`src/rtl/f_npc.sv`:
```
// Fetch-stage PC register and next-PC selector (exception, eret, stall, branch/jump/jr).
// Optional macro NPC_RANGE_CHECK_EN: adds IM_LO/IM_HI bounds to the fetch address error.
module f_npc #(
  parameter logic [31:0] RESET_PC   = 32'h0000_3000,
  parameter logic [31:0] HANDLER_PC = 32'h0000_4180,
  parameter logic [31:0] IM_LO      = 32'h0000_3000,
  parameter logic [31:0] IM_HI      = 32'h0000_6FFC
) (
  input  logic        clk,
  input  logic        reset,
  input  logic        stall,
  input  logic [1:0]  d_npcSel,
  input  logic        d_brTaken,
  input  logic [31:0] d_target,
  input  logic [31:0] d_rsData,
  input  logic        req,
  input  logic        eret,
  input  logic [31:0] epc,
  output logic [31:0] f_pc,
  output logic        f_bd,
  output logic        f_excAdEL
);

  localparam logic [1:0] SEL_BR = 2'b01;
  localparam logic [1:0] SEL_J  = 2'b10;
  localparam logic [1:0] SEL_JR = 2'b11;

`ifdef NPC_RANGE_CHECK_EN
  localparam bit RANGE_EN = 1'b1;
`else
  localparam bit RANGE_EN = 1'b0;
`endif

  logic [31:0] pc_nxt;
  logic        misaligned;
  logic        out_of_range;

  // Redirect priority: exception entry, then eret, then stall, then D-stage control flow.
  always_comb begin
    pc_nxt = f_pc + 32'd4;
    if (req)
      pc_nxt = HANDLER_PC;
    else if (eret)
      pc_nxt = epc;
    else if (stall)
      pc_nxt = f_pc;
    else begin
      case (d_npcSel)
        SEL_BR:  if (d_brTaken) pc_nxt = d_target;
        SEL_J:   pc_nxt = d_target;
        SEL_JR:  pc_nxt = d_rsData;
        default: pc_nxt = f_pc + 32'd4;
      endcase
    end
  end

  always_ff @(posedge clk) begin
    if (reset)
      f_pc <= RESET_PC;
    else
      f_pc <= pc_nxt;
  end

  // The F instruction sits in a delay slot whenever D holds any control transfer, taken or not.
  assign f_bd = (d_npcSel != 2'b00);

  assign misaligned   = (f_pc[1:0] != 2'b00);
  assign out_of_range = (f_pc < IM_LO) || (f_pc > IM_HI);
  assign f_excAdEL    = misaligned || (RANGE_EN && out_of_range);

endmodule

```
`config.mk`:
```
export PLATFORM = ihp-sg13g2
export DESIGN_NAME = f_npc
export DESIGN_NICKNAME = d
export VERILOG_FILES = /design/src/rtl/f_npc.sv
export SDC_FILE = /design/constraint.sdc
export NUM_CORES = 1
export LEC_CHECK = 0
export ABC_AREA = 1
export BUFFER_PORTS_ARGS = -buffer_cell sg13g2_buf_2
export CAP_MARGIN = 15
export CELL_PAD_IN_SITES_DETAIL_PLACEMENT = 1
export CELL_PAD_IN_SITES_GLOBAL_PLACEMENT = 2
export CORE_MARGIN = 25
export CORE_UTILIZATION = 29
export CTS_BUF_LIST = sg13g2_buf_4 sg13g2_buf_8
export CTS_CLUSTER_DIAMETER = 150
export DETAILED_ROUTE_END_ITERATION = 12
export GPL_ROUTABILITY_DRIVEN = 0
export PLACE_DENSITY_LB_ADDON = 0.3
export SKIP_LAST_GASP = 1
export SLEW_MARGIN = 20
export SYNTH_ARGS = -nofsm -noshare
export SYNTH_HDL_FRONTEND = slang
export SYNTH_SLANG_ARGS = --single-unit
```
`constraint.sdc`:
```
create_clock -name clk -period 4.1 [get_ports clk]
set_input_delay 0.615 -clock clk [delete_from_list [all_inputs] [get_ports clk]]
set_output_delay 0.615 -clock clk [all_outputs]
set_load 0.01 [all_outputs]
```
Yosys cells after proc, flatten, opt, wreduce, memory -nomap -nowiden
Index checks and enable logic that the tools add are counted.
Word-level totals
  input bits: 104
  output and inout bits: 34
  register bits after elaboration: 32
  word-level logic and storage cells: 16
Cells by class
  reduce and logical (&&, ||, !) cells: 3
  equality and inequality tests: 5
  add/sub/neg operators: 1
  mux-type cells: 5
Operators by type and width (count)
  $mux W32: 3
  $pmux W32 S3: 1
  $add A32 B3 Y32 const B: 1
  $mux W15: 1
  $eq A2 B2 Y1 const B: 2
  $reduce_bool A2 Y1: 2
  $ne A3 B1 Y1 const B: 1
  $eq A2 B1 Y1 const B: 1
  $ne A2 B1 Y1 const B: 1
  $reduce_or A2 Y1: 1

Depth between registers and ports, before layout
Gate-level depths: netlist of the first run.
  word-level depth: 6
  depth in mapped cells: 16
  mapped depth without buffers: 16

Worst setup path after synthesis of the first run
OpenSTA, ideal clock, no wires.
  path kind: reg-to-reg
  start point: register f_pc[2]
  end point: register f_pc[31]
  stages on the path, launching flop included: 17
  arrival: 2.031 ns
  period minus slack after synthesis: 2.154 ns
  data required time: 3.977 ns
  path buffers: 0
  library setup time: 0.123 ns
  path slack: 1.946 ns
  path through: dfrbpq_1 nand2_2 nor3_2 nand4_1 nor3_2 nand4_1 nor3_2 nand4_1 nor3_2 nand4_1 nor3_2 nand2_2 nand2_1 nand3_1 nand2_1 nand2_2 a21oi_2
Between the ends
  word-level cells in the longest chain between the ends: 5
RTL lines
  start, declared: line 19  | output logic [31:0] f_pc,
  start signal, assigned: line 61  | f_pc <= pc_nxt;
  $add A32 B3 Y32 *: line 40, 52
  $mux W32: line 49  | SEL_BR: if (d_brTaken) pc_nxt = d_target;
  $pmux W32 S3 *: line 48  | case (d_npcSel)
  $mux W32 *: line 45  | else if (stall)
  $mux W32 *: line 43  | else if (eret)
Every way passes the cells marked *; elsewhere a longest branch is shown, timed or not. The select of a mux whose other input is x is not followed.
A chain may end at the register's enable or synchronous reset.

Final worst setup path of the first run
Same ends and word-level chain as after synthesis.

==> results of run 1 <==
-- worst paths after layout --
| check | startpoint | to |
|---|---|---|
| hold reg to reg | f_pc[1]$_SDFFE_PP0P_ | f_pc[1]$_SDFFE_PP0P_ |
| setup reg to reg | f_pc[2]$_SDFFE_PP0P_ | f_pc[31]$_SDFFE_PP0P_ |
| hold / removal | f_pc[1]$_SDFFE_PP0P_ | f_pc[1]$_SDFFE_PP0P_ |
| setup / recovery | f_pc[2]$_SDFFE_PP0P_ | f_pc[31]$_SDFFE_PP0P_ |
-- stage by stage --
step | area, µm² | hold WS (ns) | utilization
finish | 5970 | 0.328 | 0.419
global route | 5970 | 0.358 | 0.419
CTS | 5970 | 0.333 | 0.419
detailed placement | 5840 | 0.322 | 0.410
global placement | 5840 | 0.314 | 0.410
floorplan | 4540 | 0.316 | -
-- logic make-up after synthesis --
kind of cell / share of synthesized area
buf+inv: 0.0972
compound gates: 0.284
flops: 0.364
simple gates: 0.250
other cells: 0.00168
xor+xnor: 0.00337
-- cell usage after synthesis --
library cell,instances,area share
nor3_1,5,0.011
nor2b_1,4,0.0084
nor3_2,5,0.019
a21oi_1,22,0.046
nand2_1,35,0.059
nand3_1,27,0.057
or2_1,3,0.0063
buf_1,18,0.030
nor4_1,1,0.0025
xnor2_1,1,0.0034
a21oi_2,2,0.0067
inv_1,53,0.067
a221oi_1,44,0.15
o21ai_1,27,0.057
nor2_1,19,0.032
dfrbpq_1,32,0.36
a21o_1,1,0.0029
nor2_2,1,0.0025
nand2b_1,17,0.036
tiehi,1,0.0017
a22oi_1,9,0.023
nand2_2,3,0.0076
nand4_1,4,0.010
-- power groups by stage --
stage	clock network, µW	registers, µW	logic (µW)
after floorplan	0	456	57.6
after global placement	0	454	132
after detailed placement	0	455	134
after CTS	167	450	135
after global routing	181	452	151
final	161	450	133
-- area by class of cell --
cell class | count | area share
Multi-Input combinational cell | 230 | 0.388
Sequential cell | 32 | 0.263
Timing Repair Buffer | 163 | 0.240
Inverter | 53 | 0.0483
Tie cell | 32 | 0.0389
Clock buffer | 9 | 0.0219
-- routing by layer --
layer   vias to the layer above  GRT usage
Metal1                     1564          -
Metal2                     1337      0.171
Metal3                       36      0.124
Metal4                        2          0
Metal5                        -          0
-- worst min-delay path: cells and delay by family, from the launching register on --
family,cells,cell delay [ns]
AO/OA/AOI/OAI,1,0.06
flip-flops,1,0.19
AND/OR/NAND/NOR,1,0.05
==> flow_metrics.tcl, run 1 <==
set metrics [dict create \
    status "completed" \
    power.share.switching 0.220 \
    fill_cells 1104 \
    min_period_ns 2.63 \
    r2r_cells 15 \
    drv_slew 0 \
    grtUsageTotal 0.0725 \
    path_buf_inv 0 \
    dp.cells 510 \
    regMostFlops "f_pc" \
    postCtsSetupRepairBufs 0 \
    largestRegisters "f_pc x32" \
    path_class "flip-flop to flip-flop" \
    worstMarginPinSlew_ns 0.524 \
    synth_cell_type_count 23 \
    die-area_um2 29600 \
    drc 0 \
    drive_above_1_share 0.303 \
    final_common_cell "buf_2" \
    totalPowerFinal_uw 744 \
    synth-seq-area-share 0.364 \
    gr-total-overflow 0 \
    std_cell_rows 31 \
    grt_pass1_wl_um 23400 \
    final_cell_mix "137 x buf_2, 53 x inv_1, 44 x a221oi_1" \
    r2r_slack_ns 1.47 \
    peakVddDrop_mv 1.25 \
    holdCritPathClass "flip-flop to flip-flop" \
    wirelength_metal2_um 7970 \
    post-place-ws_ns 1.48 \
    portBuffers 137 \
    wl_metal4_um 187 \
    startpoint_type "flip-flop" \
    period_share 0.641 \
    ioPinCount 138 \
    cpMostUsedCell "nor3_2" \
    intPower_uw 580 \
    maxCapViolCount 0 \
    avgSynthCellArea_um2 12.9 \
    rsz0062_at_grt "no" \
    insertion_delay_ns 0.22 \
    holdPathStages 2 \
    crit_path_max_fanout 5 \
    p_clk_frac 0.216 \
    max_freq_mhz 380 \
    p_leak_uw 0.489 \
    clk_pin_slew_ns 0.04 \
    critPathArrivalTime_ns 2.73 \
    fin_skew_ns 0.00450 \
    top_layer "Metal5" \
    diodes 0 \
    tns_ns 0 \
    largest_reg_flops 32 \
    num_vias 2939 \
    tritoncts "built" \
    hold_violations 0 \
    dpl.hpwl_um 13600 \
    regArea_um2 1570 \
    endpoint_kind "flip-flop" \
    cp_cell_sequence "nand2_2 -> nor3_2 -> nand4_1 -> nor3_2 -> nand4_1 -> nor3_2 -> nand4_1 -> nor3_2 -> nand4_1 -> nor3_2 -> nand3_1 -> nand3_1 -> nand2_1 -> nand2_2 -> a21oi_2" \
    drt-initial-drc-count 138 \
    path_depth 15 \
    cts_hold_buffers 0 \
    start_util 0.303 \
    grt_max_degree 9 \
    multi_input_area_um2 2320 \
    ys_warn_count 1 \
    worstPathRequired_ns 4.20 \
    clock_path_buffers 2 \
    die_x_um 172 \
    timing.slew.headroom 0.791 \
    syn_inst 334 \
    route.metal3.wl_um 7600 \
    area_growth_syn_to_layout_pct 38.4 \
    synth-seq-cells 32 \
    h-tree-depth 3 \
    taps 0 \
    cts.sinks 32 \
    synth_area_um2 4310 \
    antenna_found_initial 0 \
    grt_pass1_vias 3223 \
    cts_resized 0 \
    fin_ws_ns 1.47 \
    wirelength_um 15800 \
    final_cells 519 \
    p_comb_frac 0.179 \
    vias_per_cell 5.66 \
    crit_slowest_cell "nand4_1" \
    max_stage_delay_ns 0.32 \
    p_seq_frac 0.604 \
    fp.coreArea_um2 14200 \
    critPathTopFamily "simple AND/OR/NAND/NOR gates" \
    die_h_um 172 \
    setup_viol 0 \
    cts_made_buffers 9 \
    p_per_area_nw_per_um2 125 \
    cts_root_buf "buf_4" \
    drv_fanout 0 \
    num-nets-final 625 \
    switchingPower_uw 164 \
    ant_nets 0 \
    first_pass_iters 4 \
    wl_per_cell_um 30.4 \
]
Power figures use the tool's default switching activity.
==> run 2, diff against run 1 <==
Settings changed: CORE_UTILIZATION 29 to 24.
Clock period 4.1 ns to 2.2 ns, I/O delays scaled along.
==> run 2 against run 1 <==
The run now ends with setup timing unresolved. Flip-flop and latch count unchanged. Register-to-register slack got worse by 1.5 ns. Clock power rose by 87%. Routed wire length increased by 8.3%. Maximum frequency increased by 19%. Sequential power grew 87%. Global-route usage is 0.50 points lower. Sequential share of layout area down 0.86 points. Critical endpoint is now f_pc[25]$_SDFFE_PP0P_.
==> flow_metrics.tcl, run 2 (synthesis results as in run 1) <==
set metrics [dict create \
    status "finished, violations left" \
    violations "setup timing" \
    portBuffers 137 \
    min_to "f_pc[8]$_SDFFE_PP0P_" \
    h-tree-depth 3 \
    holdPathStages 2 \
    crit_slowest_cell "dfrbpq_2" \
    grt_max_degree 9 \
    power.share.switching 0.223 \
    fin_skew_ns 0.00485 \
    cts.sinks 32 \
    tns_ns -0.0155 \
    grt_pass1_wl_um 24900 \
    period_share 1.00 \
    startpoint_type "flip-flop" \
    crit_path_max_fanout 3 \
    regMostFlops "f_pc" \
    num_vias 2992 \
    critPathArrivalTime_ns 2.29 \
    path_class "flip-flop to flip-flop" \
    cp_cell_sequence "nand2_2 -> nor3_2 -> nand4_1 -> buf_2 -> nor3_2 -> nand4_1 -> nor3_2 -> nand4_1 -> nor3_2 -> buf_1 -> buf_2 -> nand3_1 -> nor2_2 -> nand2_1 -> nand2_1 -> nand3_1 -> a221oi_1" \
    hold_violations 0 \
    die_x_um 184 \
    maxCapViolCount 0 \
    drc 0 \
    p_seq_frac 0.602 \
    critPathTopFamily "simple AND/OR/NAND/NOR gates" \
    cts_hold_buffers 0 \
    taps 0 \
    first_pass_iters 6 \
    std_cell_rows 35 \
    num-nets-final 649 \
    tritoncts "built" \
    r2r_slack_ns -0.008 \
    die-area_um2 33900 \
    diodes 0 \
    largest_reg_flops 32 \
    min_period_ns 2.21 \
    drv_slew 0 \
    cts_made_buffers 9 \
    start_util 0.244 \
    vias_per_cell 5.51 \
    max_stage_delay_ns 0.20 \
    worstPathRequired_ns 2.29 \
    ant_nets 0 \
    finish.utilization 0.351 \
    cpMostUsedCell "nor3_2" \
    rsz0062_at_grt "yes" \
    p_clk_frac 0.215 \
    worstReg2RegEnd "f_pc[25]$_SDFFE_PP0P_" \
    ioPinCount 138 \
    endpoint_kind "flip-flop" \
    worstHoldStart "reset" \
    largestRegisters "f_pc x32" \
    gr-total-overflow 0 \
    final_cell_mix "144 x buf_2, 50 x inv_1, 44 x a221oi_1" \
    multi_input_area_um2 2340 \
    timing.slew.headroom 0.850 \
    worstMarginPinSlew_ns 0.377 \
    area_growth_syn_to_layout_pct 43.6 \
    p_comb_frac 0.183 \
    cts_root_buf "buf_4" \
    r2r_cells 17 \
    fp.coreArea_um2 17700 \
    antenna_found_initial 0 \
    fill_cells 1411 \
    dpl.hpwl_um 14500 \
    die_h_um 184 \
    drv_fanout 0 \
    grtUsageTotal 0.0676 \
    intPower_uw 1080 \
    setup_viol 2 \
    path_buf_inv 3 \
    fin_ws_ns -0.00786 \
    clock_path_buffers 2 \
    insertion_delay_ns 0.22 \
    switchingPower_uw 311 \
    peakVddDrop_mv 2.24 \
    wl_per_cell_um 31.4 \
    p_leak_uw 0.684 \
    drt-initial-drc-count 136 \
    wirelength_um 17100 \
    grt_pass1_vias 3348 \
    final_common_cell "buf_2" \
    p_per_area_nw_per_um2 226 \
    drive_above_1_share 0.324 \
    timing.rr.start "f_pc[3]$_SDFFE_PP0P_" \
    max_freq_mhz 453 \
    regArea_um2 1570 \
    holdCritPathClass "input pin to flip-flop" \
    clk_pin_slew_ns 0.04 \
]
## run 2: layout make-up
cell class / count / share of cell area
multi-input combinational: 230 / 0.378
clock buffer: 9 / 0.0211
inverter: 53 / 0.0475
tie: 32 / 0.0375
sequential: 32 / 0.254
timing repair buffer: 187 / 0.261
## run 2: metal layers
metal	up-vias	track usage	wire length (µm)
Metal2	1355	0.169	9360
Metal3	33	0.107	7480
Metal1	1604	-	-
Metal4	0	0.00120	225
Metal5	-	0	0
## run 2: worst register-to-register path, delay by kind of cell (launching register included)
family / cells / stage delay, ns
AND/OR/NAND/NOR: 13 / 1.45
buffers and inverters: 3 / 0.29
flip-flops: 1 / 0.20
AO/OA/AOI/OAI: 1 / 0.13
## run 2: timing repair
item,CTS,global route
setup buffers,2,16
pin swaps,1,13
setup endpoints to repair,3,8
gates resized for setup,1,13
## run 2: how the worst max path moves through the flow
stage / startpoint / endpoint / slack (ns) / depth (start not counted)
floorplan: f_pc[2]$_SDFFE_PP0P_ / f_pc[31]$_SDFFE_PP0P_ / 0.05 / 16
global placement: f_pc[3]$_SDFFE_PP0P_ / f_pc[31]$_SDFFE_PP0P_ / 0.1 / 17
detailed placement: f_pc[3]$_SDFFE_PP0P_ / f_pc[31]$_SDFFE_PP0P_ / -0.03 / 17
CTS: f_pc[3]$_SDFFE_PP0P_ / f_pc[31]$_SDFFE_PP0P_ / 0.008 / 18
global route: f_pc[3]$_SDFFE_PP0P_ / f_pc[31]$_SDFFE_PP0P_ / -0.19 / 18
finish: f_pc[3]$_SDFFE_PP0P_ / f_pc[25]$_SDFFE_PP0P_ / -0.008 / 17
## run 2: per-stage QoR
stage | setup slack, ns | instances | power, µW | hold slack (ns) | instance area [µm²]
4_1_cts | 0.00789 | 527 | 1410 | 0.259 | 6040
3_5_place_dp | -0.0287 | 516 | 1100 | 0.324 | 5890
6_report | -0.00786 | 543 | 1400 | 0.273 | 6190
3_3_place_gp | 0.0951 | 516 | 1100 | 0.322 | 5890
5_1_grt | -0.190 | 543 | 1470 | 0.246 | 6190
2_1_floorplan | 0.0463 | 365 | 957 | 0.316 | 4540
## run 2: power by group through the flow
stage | logic [µW] | registers, µW | clock network (µW)
4_1_cts | 256 | 840 | 312
5_1_grt | 287 | 843 | 338
6_report | 255 | 841 | 301
3_3_place_gp | 252 | 848 | 0
2_1_floorplan | 107 | 850 | 0
3_5_place_dp | 255 | 849 | 0
==> run 3, diff against run 2 <==
Settings changed: BUFFER_PORTS_ARGS -buffer_cell sg13g2_buf_2 to default, CORE_UTILIZATION 24 to 33, CTS_CLUSTER_SIZE from default to 4, DONT_BUFFER_PORTS from default to 1, TNS_END_PERCENT from default to 50.
==> run 3 against run 2 <==
The run now ends clean. Utilization rose by 4.1 points. Register-to-register slack improved by 0.04 ns. Global-route usage is 0.52 points higher. Worst setup slack gained 0.043 ns. Maximum frequency increased by 2.0%. Critical endpoint is now f_pc[31]$_SDFFE_PP0P_. Largest power group unchanged.
==> flow_metrics.tcl, run 3 (synthesis results as in run 1) <==
set metrics [dict create \
    drv_slew 0 \
    cts_root_buf "buf_4" \
    holdCritPathClass "input pin to flip-flop" \
    wl_per_cell_um 36.1 \
    drive_above_1_share 0.0697 \
    regMostFlops "f_pc" \
    fin_skew_ns 0.00670 \
    cpMostUsedCell "nor3_2" \
    largest_reg_flops 32 \
    portBuffers 0 \
    max_freq_mhz 462 \
    ant_nets 0 \
    crit_slowest_cell "dfrbpq_2" \
    finish.utilization 0.392 \
    setup_viol 0 \
    h-tree-depth 3 \
    cp_cell_sequence "nand2_2 -> nor3_2 -> nand4_1 -> buf_2 -> nor3_2 -> nand4_1 -> nor3_2 -> nand4_1 -> nor3_2 -> nand4_1 -> buf_2 -> nor3_2 -> nand2_2 -> nand2_2 -> nand3_1 -> nand2_1 -> nand2_2 -> a21oi_2" \
    first_pass_iters 4 \
    final_common_cell "inv_1" \
    peakVddDrop_mv 3.13 \
    max_stage_delay_ns 0.19 \
    fin_ws_ns 0.0350 \
    post-place-ws_ns -0.0451 \
    p_per_area_nw_per_um2 265 \
    maxCapViolCount 0 \
    tritoncts "built" \
    ioPinCount 138 \
    clock_path_buffers 2 \
    final_cells 402 \
    die_h_um 164 \
    path_class "flip-flop to flip-flop" \
    final_cell_mix "53 x inv_1, 44 x a221oi_1, 43 x buf_1" \
    largestRegisters "f_pc x32" \
    route.metal3.wl_um 7050 \
    wirelength_um 14500 \
    status "completed" \
    crit_path_max_fanout 4 \
    totalPowerFinal_uw 1300 \
    num_vias 2539 \
    dpl.hpwl_um 12300 \
    clk_pin_slew_ns 0.04 \
    num-nets-final 508 \
    gr-total-overflow 0 \
    fill_cells 958 \
    p_leak_uw 0.449 \
    worstPathRequired_ns 2.30 \
    drt-initial-drc-count 135 \
    diodes 0 \
    cts_hold_buffers 0 \
    endpoint_kind "flip-flop" \
    insertion_delay_ns 0.22 \
    drc 0 \
    die-area_um2 27000 \
    cts.sinks 32 \
    fp.coreArea_um2 12500 \
    die_x_um 164 \
    hold_violations 0 \
    grt_max_degree 24 \
    rsz0062_at_grt "yes" \
    startpoint_type "flip-flop" \
    timing.slew.headroom 0.835 \
    min_period_ns 2.17 \
    std_cell_rows 29 \
    wl_metal4_um 143 \
    drv_fanout 0 \
    area_growth_syn_to_layout_pct 13.4 \
    period_share 0.984 \
    timing.hold.ws_ns 0.170 \
    dp.cells 380 \
    grt_pass1_vias 2745 \
    grtUsageTotal 0.0728 \
    start_util 0.346 \
    vias_per_cell 6.32 \
    worstMarginPinSlew_ns 0.413 \
    critPathArrivalTime_ns 2.27 \
    wirelength_metal2_um 7310 \
    taps 0 \
    antenna_found_initial 0 \
    grt_pass1_wl_um 20900 \
    cts_made_buffers 9 \
]
==> run 3: final cells by class <==
cell class              instances  area (µm²)  share of cell area
multi-input cells             230        2330               0.476
flip-flops and latches         32        1570               0.321
repair buffers                 46         339              0.0694
inverters                      53         288              0.0590
tie cells                      32         232              0.0475
clock buffers                   9         131              0.0267
==> run 3: routing by layer <==
metal | global-route usage | share of wire | vias to the layer above
Metal5 | 0 | 0.00014 | -
Metal4 | 0 | 0.0099 | 2
Metal3 | 0.126 | 0.49 | 33
Metal2 | 0.169 | 0.50 | 1171
Metal1 | - | - | 1333
==> run 3: path summary, 6_finish.rpt <==
kind / slack (ns) / from / cells after the start / endpoint
hold reg to reg: 0.37 / f_pc[18]$_SDFFE_PP0P_ / 2 / f_pc[18]$_SDFFE_PP0P_
setup reg to reg: 0.03 / f_pc[2]$_SDFFE_PP0P_ / 18 / f_pc[31]$_SDFFE_PP0P_
hold / removal: 0.17 / reset / 1 / f_pc[8]$_SDFFE_PP0P_
setup / recovery: 0.03 / f_pc[2]$_SDFFE_PP0P_ / 18 / f_pc[31]$_SDFFE_PP0P_
==> run 3: report_power, final <==
group / total (µW) / internal (µW) / switching, µW
Clock: 297 / 150 / 147
Sequential: 850 / 822 / 27.5
Combinational: 151 / 49.5 / 101
Total: 1300 / 1020 / 276
==> run 3: timing repair <==
action,CTS,global route
setup buffers,4,9
resized for setup,0,7
setup endpoints to repair,3,8
pin swaps,1,7
==> run 3: metrics by stage <==
step	TNS, ns	area [µm²]
3_5_place_dp	-0.0484	4640
4_1_cts	0	4810
3_3_place_gp	0	4640
5_1_grt	-0.826	4890
2_1_floorplan	0	4540
6_report	0	4890
==> run 3: worst max-delay path: cells and delay by family, from the launching register on <==
kind | cells | cell delay, ns
DFF | 1 | 0.19
and+or+nand+nor | 15 | 1.53
AOI/OAI and AO/OA | 1 | 0.05
buffers and inverters | 2 | 0.24
